===== src/rtl/imem_fetch_sequencer_if.sv =====
// Bus bundle around imem_fetch_sequencer.
// Groups the loader write port, the instruction-memory port and the decode
// handshake. The master modport is the sequencer's view. The slave modport is
// the view of the surrounding memory, loader and decode logic.
//   ld_req/ld_addr/ld_data -> ld_gnt         : loader write request / grant
//   mem_en/mem_we/mem_addr/mem_wdata <- mem_rdata : single-port memory
//   instr/instr_pc/instr_valid <- stall/redirect/redirect_pc : decode handshake
interface imem_fetch_sequencer_if #(
    parameter int AW = 13
);
    logic          ld_req;
    logic [AW-1:0] ld_addr;
    logic [31:0]   ld_data;
    logic          ld_gnt;

    logic          mem_en;
    logic          mem_we;
    logic [AW-1:0] mem_addr;
    logic [31:0]   mem_wdata;
    logic [31:0]   mem_rdata;

    logic [31:0]   instr;
    logic [AW-1:0] instr_pc;
    logic          instr_valid;
    logic          stall;
    logic          redirect;
    logic [AW-1:0] redirect_pc;

    modport master (
        input  ld_req, ld_addr, ld_data, mem_rdata, stall, redirect, redirect_pc,
        output ld_gnt, mem_en, mem_we, mem_addr, mem_wdata, instr, instr_pc, instr_valid
    );

    modport slave (
        output ld_req, ld_addr, ld_data, mem_rdata, stall, redirect, redirect_pc,
        input  ld_gnt, mem_en, mem_we, mem_addr, mem_wdata, instr, instr_pc, instr_valid
    );
endinterface


===== src/rtl/imem_fetch_sequencer.sv =====
// Instruction-memory fetch sequencer.
// This block generates the PC and issues synchronous reads to a single-port
// instruction memory. It presents the fetched words to decode with a
// valid/stall handshake. A program loader shares the same memory port. The
// loader always has priority, and a write suppresses that cycle's read.
// Ports:
//   clk, rst_n : clock; asynchronous active-low reset
//   start      : pulse; IDLE/HALT -> FETCH, PC restarts at RESET_PC
//   halted     : registered; high while halted on HALT_WORD
//   bus        : loader, memory and decode signals (master modport)
module imem_fetch_sequencer #(
    parameter int          AW        = 13,
    parameter logic [AW-1:0] RESET_PC = '0,
    parameter logic [31:0] HALT_WORD = '1
) (
    input  logic clk,
    input  logic rst_n,
    input  logic start,
    output logic halted,
    imem_fetch_sequencer_if.master bus
);

    localparam logic [1:0] ST_IDLE  = 2'd0;
    localparam logic [1:0] ST_FETCH = 2'd1;
    localparam logic [1:0] ST_HALT  = 2'd2;

    logic [1:0]    state;
    logic [AW-1:0] pc;
    logic [AW-1:0] ipc;
    logic          rd_pending;

    logic          in_fetch;
    logic          redir;
    logic          valid;
    logic          accept;
    logic          halt_acc;
    logic          issue;
    logic [AW-1:0] issue_addr;

    always_comb begin
        in_fetch   = (state == ST_FETCH);
        redir      = in_fetch & bus.redirect;
        // A redirect drops the word that is in flight.
        valid      = rd_pending & ~redir;
        accept     = valid & ~bus.stall;
        halt_acc   = accept & (bus.mem_rdata == HALT_WORD);
        // Issue a read when the port is free and the output slot is empty or
        // is being consumed. A redirect always refetches.
        issue      = in_fetch & ~bus.ld_req & ~halt_acc & (redir | ~rd_pending | accept);
        issue_addr = redir ? bus.redirect_pc : pc;

        bus.ld_gnt    = bus.ld_req;
        bus.mem_en    = 1'b0;
        bus.mem_we    = 1'b0;
        bus.mem_addr  = '0;
        bus.mem_wdata = '0;
        if (bus.ld_req) begin
            bus.mem_en    = 1'b1;
            bus.mem_we    = 1'b1;
            bus.mem_addr  = bus.ld_addr;
            bus.mem_wdata = bus.ld_data;
        end else if (issue) begin
            bus.mem_en   = 1'b1;
            bus.mem_addr = issue_addr;
        end
    end

    // Memory read data is held by the RAM while no read is issued. This keeps
    // a stalled instruction on the output without a local copy.
    assign bus.instr       = bus.mem_rdata;
    assign bus.instr_pc    = ipc;
    assign bus.instr_valid = valid;

    always_ff @(posedge clk or negedge rst_n) begin
        if (!rst_n) begin
            state      <= ST_IDLE;
            pc         <= RESET_PC;
            ipc        <= '0;
            rd_pending <= 1'b0;
            halted     <= 1'b0;
        end else begin
            case (state)
                ST_IDLE, ST_HALT: begin
                    if (start) begin
                        state      <= ST_FETCH;
                        pc         <= RESET_PC;
                        rd_pending <= 1'b0;
                        halted     <= 1'b0;
                    end
                end
                ST_FETCH: begin
                    if (halt_acc) begin
                        state      <= ST_HALT;
                        halted     <= 1'b1;
                        rd_pending <= 1'b0;
                    end else if (issue) begin
                        ipc        <= issue_addr;
                        pc         <= issue_addr + AW'(1);
                        rd_pending <= 1'b1;
                    end else if (redir) begin
                        // The loader took the port. Remember the target and
                        // fetch from it next cycle.
                        pc         <= bus.redirect_pc;
                        rd_pending <= 1'b0;
                    end else if (accept) begin
                        rd_pending <= 1'b0;
                    end
                end
                default: begin
                    state      <= ST_IDLE;
                    rd_pending <= 1'b0;
                end
            endcase
        end
    end

endmodule


===== src/flat_wrapper.sv =====
// flat-port wrapper written by rule: the top's interface ports become plain ports
module imem_fetch_sequencer_flat 
#(
    parameter int          AW        = 13,
    parameter logic [AW-1:0] RESET_PC = '0,
    parameter logic [31:0] HALT_WORD = '1
)
  (clk, rst_n, start, halted, bus_ld_req, bus_ld_addr, bus_ld_data, bus_mem_rdata, bus_stall, bus_redirect, bus_redirect_pc, bus_ld_gnt, bus_mem_en, bus_mem_we, bus_mem_addr, bus_mem_wdata, bus_instr, bus_instr_pc, bus_instr_valid);
  imem_fetch_sequencer_if #(.AW(AW)) bus_i ();
  input  logic clk;
  input  logic rst_n;
  input  logic start;
  output logic halted;
  input wire logic [$bits(bus_i.ld_req)-1:0] bus_ld_req;
  input wire logic [$bits(bus_i.ld_addr)-1:0] bus_ld_addr;
  input wire logic [$bits(bus_i.ld_data)-1:0] bus_ld_data;
  input wire logic [$bits(bus_i.mem_rdata)-1:0] bus_mem_rdata;
  input wire logic [$bits(bus_i.stall)-1:0] bus_stall;
  input wire logic [$bits(bus_i.redirect)-1:0] bus_redirect;
  input wire logic [$bits(bus_i.redirect_pc)-1:0] bus_redirect_pc;
  output wire logic [$bits(bus_i.ld_gnt)-1:0] bus_ld_gnt;
  output wire logic [$bits(bus_i.mem_en)-1:0] bus_mem_en;
  output wire logic [$bits(bus_i.mem_we)-1:0] bus_mem_we;
  output wire logic [$bits(bus_i.mem_addr)-1:0] bus_mem_addr;
  output wire logic [$bits(bus_i.mem_wdata)-1:0] bus_mem_wdata;
  output wire logic [$bits(bus_i.instr)-1:0] bus_instr;
  output wire logic [$bits(bus_i.instr_pc)-1:0] bus_instr_pc;
  output wire logic [$bits(bus_i.instr_valid)-1:0] bus_instr_valid;
  assign bus_i.ld_req = bus_ld_req;
  assign bus_i.ld_addr = bus_ld_addr;
  assign bus_i.ld_data = bus_ld_data;
  assign bus_i.mem_rdata = bus_mem_rdata;
  assign bus_i.stall = bus_stall;
  assign bus_i.redirect = bus_redirect;
  assign bus_i.redirect_pc = bus_redirect_pc;
  assign bus_ld_gnt = bus_i.ld_gnt;
  assign bus_mem_en = bus_i.mem_en;
  assign bus_mem_we = bus_i.mem_we;
  assign bus_mem_addr = bus_i.mem_addr;
  assign bus_mem_wdata = bus_i.mem_wdata;
  assign bus_instr = bus_i.instr;
  assign bus_instr_pc = bus_i.instr_pc;
  assign bus_instr_valid = bus_i.instr_valid;
  imem_fetch_sequencer #(.AW(AW), .RESET_PC(RESET_PC), .HALT_WORD(HALT_WORD)) u_core (.clk(clk), .rst_n(rst_n), .start(start), .halted(halted), .bus(bus_i));
endmodule

===== config.mk =====
export PLATFORM = ihp-sg13g2
export DESIGN_NAME = imem_fetch_sequencer_flat
export DESIGN_NICKNAME = d
export VERILOG_FILES = /design/src/rtl/imem_fetch_sequencer_if.sv /design/src/rtl/imem_fetch_sequencer.sv /design/src/flat_wrapper.sv
export SDC_FILE = /design/constraint.sdc
export NUM_CORES = 1
export LEC_CHECK = 0
export BUFFER_PORTS_ARGS = -buffer_cell sg13g2_buf_1
export CORE_MARGIN = 24
export CORE_UTILIZATION = 41
export DETAILED_ROUTE_END_ITERATION = 12
export PLACE_DENSITY_LB_ADDON = 0.05
export SLEW_MARGIN = 20
export SYNTH_ARGS = -nofsm -noshare
export SYNTH_HDL_FRONTEND = slang
export SYNTH_SLANG_ARGS = --single-unit

===== constraint.sdc =====
create_clock -name clk -period 1.55 [get_ports clk]
set_input_delay 0.31 -clock clk [delete_from_list [all_inputs] [get_ports clk]]
set_output_delay 0.31 -clock clk [all_outputs]
set_load 0.05 [all_outputs]

* Yosys cells after proc, flatten, opt, wreduce, memory -nomap -nowiden *
Cells that the tools add are included.

word-level totals
  register bits after elaboration = 30
  input bits = 96
  word-level logic and storage cells = 57

operators by class
  reduce and logical (&&, ||, !) cells = 8
  add/subtract/negate cells = 1
  equal/unequal tests = 7
  mux-type cells = 22
  bitwise logic cells = 14

operators by type and width
  operator                 count
  $mux W13                 6
  $eq A32 B32 Y1 const B   1
  $mux W32                 1
  $pmux W13 S2             1
  $add A13 B1 Y13 const B  1
  $mux W1                  9
  $reduce_and A3 Y1        3
  $and A1 B1 Y1            7
  $ne A2 B2 Y1 const B     3
  $ne A5 B5 Y1 const B     1
  $not A1 Y1               5
  $mux W2                  2
  $pmux W1 S2              2
  $pmux W2 S2              1
  $reduce_and A2 Y1        2
  $eq A2 B1 Y1 const B     1
  $eq A2 B2 Y1 const B     1
  $logic_not A2 Y1         1
  $or A1 B1 Y1             2
  $reduce_bool A2 Y1       1
  $reduce_or A2 Y1         1

* Depth between registers and ports, before layout *
  depth after elaboration = 12
  depth in mapped cells = 9
  mapped depth without buffers = 6

* Worst setup path after synthesis *
OpenSTA, ideal clock, no wires.

  path type = input -> output
  start point = input bus_redirect
  end point = output bus_mem_addr[1]
  required time = 1.240 ns
  arrival = 1.437 ns
  setup slack = -0.197 ns
  cell stages on the path = 7
  cell sequence = nand3b_1 > buf_2 > a21oi_1 > nand3_1 > buf_2 > buf_4 > o21ai_1

between the ends
  cells in the longest elaborated chain, start to end = 10
  elaborated cells on any way between the ends = 13

RTL lines
  what                         RTL line                    text
  from (decl)                  flat_wrapper.sv:19          input wire logic [$bits(bus_i.redirect)-1:0] bus_redirect;
  $and A1 B1 Y1 *              imem_fetch_sequencer.sv:42  redir = in_fetch & bus.redirect;
  $not A1 Y1                   imem_fetch_sequencer.sv:44  valid = rd_pending & ~redir;
  $and A1 B1 Y1                imem_fetch_sequencer.sv:44
  $and A1 B1 Y1                imem_fetch_sequencer.sv:45  accept = valid & ~bus.stall;
  $and A1 B1 Y1                imem_fetch_sequencer.sv:46  halt_acc = accept & (bus.mem_rdata == HALT_WORD);
  $not A1 Y1 (no line)         n/a
  $and A1 B1 Y1 (2 in series)  imem_fetch_sequencer.sv:49  issue = in_fetch & ~bus.ld_req & ~halt_acc & (redir | ~rd_pending | accept);
  $mux W13 *                   imem_fetch_sequencer.sv:62  end else if (issue) begin
  $mux W13 *                   imem_fetch_sequencer.sv:57  if (bus.ld_req) begin
  to (decl)                    flat_wrapper.sv:24          output wire logic [$bits(bus_i.mem_addr)-1:0] bus_mem_addr;

Mark *: on every way between the ends. The rest lies on a longest branch, timed or not.

* Final worst setup path *
  start point = input bus_mem_rdata[21]
  end point = output bus_mem_addr[3]

between the ends
  cells in the longest elaborated chain, start to end = 7

RTL lines
  what                         RTL line                    text
  from (decl)                  flat_wrapper.sv:17          input wire logic [$bits(bus_i.mem_rdata)-1:0] bus_mem_rdata;
  $eq A32 B32 Y1               imem_fetch_sequencer.sv:46
  $and A1 B1 Y1                imem_fetch_sequencer.sv:46
  $not A1 Y1 (no line)         n/a
  $and A1 B1 Y1 (2 in series)  imem_fetch_sequencer.sv:49
  $mux W13                     imem_fetch_sequencer.sv:62
  $mux W13                     imem_fetch_sequencer.sv:57

No other way between the ends.

==> run_results.csv <==
group,metric,value,unit
pwr,combPwrFrac,40.1,%
clocking,cts_root_buf,"buf_4",
sta,worst_pin_slew,0.241,ns
placed_design,port_buffers,190,
pwr,p_int,1.90,mW
floorplanning,n_tap_cell,0,
sta,rsz0062_at_grt,"yes",
clocking,clock_latency,0.22,ns
floorplanning,row_count,27,
pwr,clkPwrFrac,14.4,%
drt,drtAntennaViolNets,0,
worst_setup_path,critPathLaunchType,"primary input",
clocking,cts_hold_buf,0,
pwr,p_leak,277,nW
worst_setup_path,critPathTopFamily,"simple AND/OR/NAND/NOR gates",
synthesis,syn_avg_cell_area,12.7,um^2
synthesis,synth-xor-area-share,2.14,%
global_route,grt_pass1_vias,3339,
placed_design,hpwl,14.1,mm
worst_setup_path,cpMostUsedCell,"buf_8",
worst_setup_path,cp_cell_sequence,"buf_8, and4_1, and4_1, nand4_1, nand3_1, buf_8, nor2_1, a21o_2, buf_8",
sta,drv_fanout,0,
sta,whs,0.283,ns
worst_setup_path,critPathRequiredTime,1.24,ns
sta,setup_ws,-0.136,ns
clocking,cts_buffers,9,
floorplanning,core,11000,um^2
pwr,p_sw,980,uW
worst_setup_path,crit_buf_inv,3,
synthesis,synth_top_area_cell,"dfrbpq_1",
sta,report.final.slew_viol_count,0,
synthesis,yosysWarnings,1,
floorplanning,die_width,156,um
synthesis,synth_top_area_share,31.0,%
synthesis,synth.distinct_cells,37,
global_route,antenna_found_initial,0,
worst_setup_path,max_stage_delay,0.17,ns
final_layout,utilization,67.6,%
worst_setup_path,cp-end-kind,"output pin",
drt,totalWireLength,16.1,mm
global_route,grt_usage,9.03,%
run_status,violations,"setup timing",
worst_setup_path,cp.arrival,1.38,ns
global_route,grt_pass1_wl,24.1,mm
final_layout,drive_above_1_share,16.7,%
synthesis,yosysSeqAreaShare,31.0,%
clocking,htree_levels,3,
placed_design,gp_congestion,0.611,
synthesis,synthCells,374,
synthesis,synth_compound_area_share,15.4,%
drt,dr.pass1.iters,4,
sta,setup_viol,14,
clocking,clockBufferDepth,2,
final_layout,area_growth,56.4,%
floorplanning,initial_utilization,43.2,%
global_route,grt_max_degree,9,
final_layout,final_nets,714,
pwr,seq_power_share,45.4,%
clocking,clock-sinks,30,
global_route,grt_overflow,0,
pwr,ir_drop,3950,uV
sta,hold_viol,0,
min_path,worstHoldStart,"u_core.bus.instr_pc[4]",
synthesis,synthSimpleGateAreaFrac,36.9,%
floorplanning,ioPinCount,191,
sta,finalCritPeriodShare,109,%
drt,drt_first_iter_violations,141,
synthesis,synth_area,4740,um^2
worst_setup_path,cpMaxStageDelayCell,"and4_1",
drt,route.detailed.drc,0,
worst_setup_path,crit_type,"in2out",
min_path,hold_class,"reg2reg",
worst_setup_path,worstPathMaxFanout,6,
pwr,switching_share,34.0,%
drt,post_drt_wl_per_cell,26.0,um
drt,routed_via_density,5.27,
synthesis,synth_comb_area_leader,"simple AND/OR/NAND/NOR gates",
flow_run,drv_cap,0,
synthesis,synth_nets,470,
drt,dr_total_vias,3254,
sta,finalSetupTns,-1.56,ns
clocking,path_clk_slew,0.04,ns
synthesis,muxShareOfSynthArea,2.33,%
floorplanning,die_h,156,um
synthesis,ys_seq_elements,30,
pwr,p_per_area,388,nW/um^2
sta,maxSlewHeadroom,90.4,%
sta,fin_crit,1.69,ns
synthesis,synth.area.top_cells,"dfrbpq_1, and2_1, o21ai_1",
clocking,tritoncts,"done",
final_layout,num_antenna_cells,0,
sta,fmax,593,MHz
floorplanning,dieArea,24200,um^2
run_status,status,"finished, violations left",
worst_setup_path,worstReg2RegStart,"u_core.state[1]",
sta,worst_clock_skew,0.00563,ns
worst_setup_path,critPathLaunch,"bus_mem_rdata[21]",
## worst reg2reg max path: cells and delay by family (launching register included)
family	cells	stage delay (ns)
buf+inv	5	0.48
simple gates	3	0.41
compound gates	3	0.24
flops	1	0.19
## state kept, by name, indices dropped and copies added, names as in the netlist
| signal | flops |
|---|---|
| u_core.state | 2 |
| u_core.rd_pending | 1 |
| u_core.halted | 1 |
| u_core.pc | 13 |
| u_core.bus.instr_pc | 13 |
## stage by stage
step | instance area (um^2) | setup slack, ns | cells | power, mW
6_report | 7420 | -0.136 | 618 | 2.88
5_1_grt | 7420 | -0.219 | 618 | 3.02
4_1_cts | 7170 | -0.181 | 614 | 2.86
3_5_place_dp | 6940 | -0.204 | 596 | 2.44
3_3_place_gp | 6940 | -0.182 | 596 | 2.42
2_1_floorplan | 4770 | -0.149 | 374 | 1.99
## cells in the final DEF, fill, tap and decap left out, types with 3 or more instances in the layout
cell / n
o21ai_1: 43
xnor2_1: 6
a21o_1: 7
mux2_1: 5
a22oi_1: 4
nand3b_1: 5
a21oi_2: 5
nand2b_1: 5
buf_1: 221
nor2b_1: 3
dfrbpq_1: 28
nand3_1: 14
buf_4: 12
buf_8: 46
nor3_1: 10
nor2_1: 14
nand2_1: 39
nor2_2: 4
and3_1: 6
buf_2: 16
and4_1: 5
or3_1: 4
a21oi_1: 13
nor3_2: 4
inv_1: 15
and2_1: 46
nand4_1: 15
## layer usage
metal / GRT usage [%] / routed length [um] / up-vias
Metal5: 0 / 43 / -
Metal4: 0.0379 / 207 / 6
Metal3: 13.9 / 6760 / 52
Metal2: 23.3 / 9090 / 1428
Metal1: - / - / 1768
## synth_stat cells, drive strengths merged
library cell  count
nor2b             5
nand2            40
nand2b            5
a21oi            18
and2             48
dfrbpq           30
a221oi            1
mux2              6
a22oi             4
nor2             18
and3              6
nand3            14
or4               1
nand4            15
a21o              9
nor3             14
inv              14
or2               3
o21ai            43
or3               5
xor2              1
nand3b            5
and4              5
xnor2             6
buf              55
nor4              3
## cell families after synthesis
family | Yosys count
compound gates | 75
xor+xnor | 7
buf+inv | 69
flops | 30
mux | 6
simple gates | 187
## final cells by class
type | instances | area (um^2)
Clock inverter | 2 | 10.9
Sequential cell | 30 | 1470
Clock buffer | 9 | 131
Fill cell | 598 | 3560
Inverter | 14 | 78.0
Timing Repair Buffer | 288 | 2970
Multi-Input combinational cell | 275 | 2760
## final timing paths
check                                          to  slack [ns]  cells after the start
setup / recovery                  bus_mem_addr[3]       -0.14                      9
hold / removal             u_core.bus.instr_pc[4]        0.28                      2
setup reg to reg                     u_core.pc[7]        0.08                     11
hold reg to reg            u_core.bus.instr_pc[4]        0.28                      2
max in group asynchronous         u_core.state[0]        0.75                      3
min in group asynchronous  u_core.bus.instr_pc[8]        0.42                      1
## what timing repair did
item	in CTS	in global routing
pin swaps	6	13
endpoints found under the setup margin	17	32
resized for setup	11	31
setup buffers	9	5
## power groups by stage
stage / logic (mW) / registers [mW] / clock network, mW
detailed placement: 1.12 / 1.32 / 0
CTS: 1.13 / 1.31 / 0.424
global placement: 1.10 / 1.32 / 0
finish: 1.15 / 1.31 / 0.416
floorplan: 0.559 / 1.43 / 0
global route: 1.24 / 1.33 / 0.458
(Power assumes the default switching activity.)
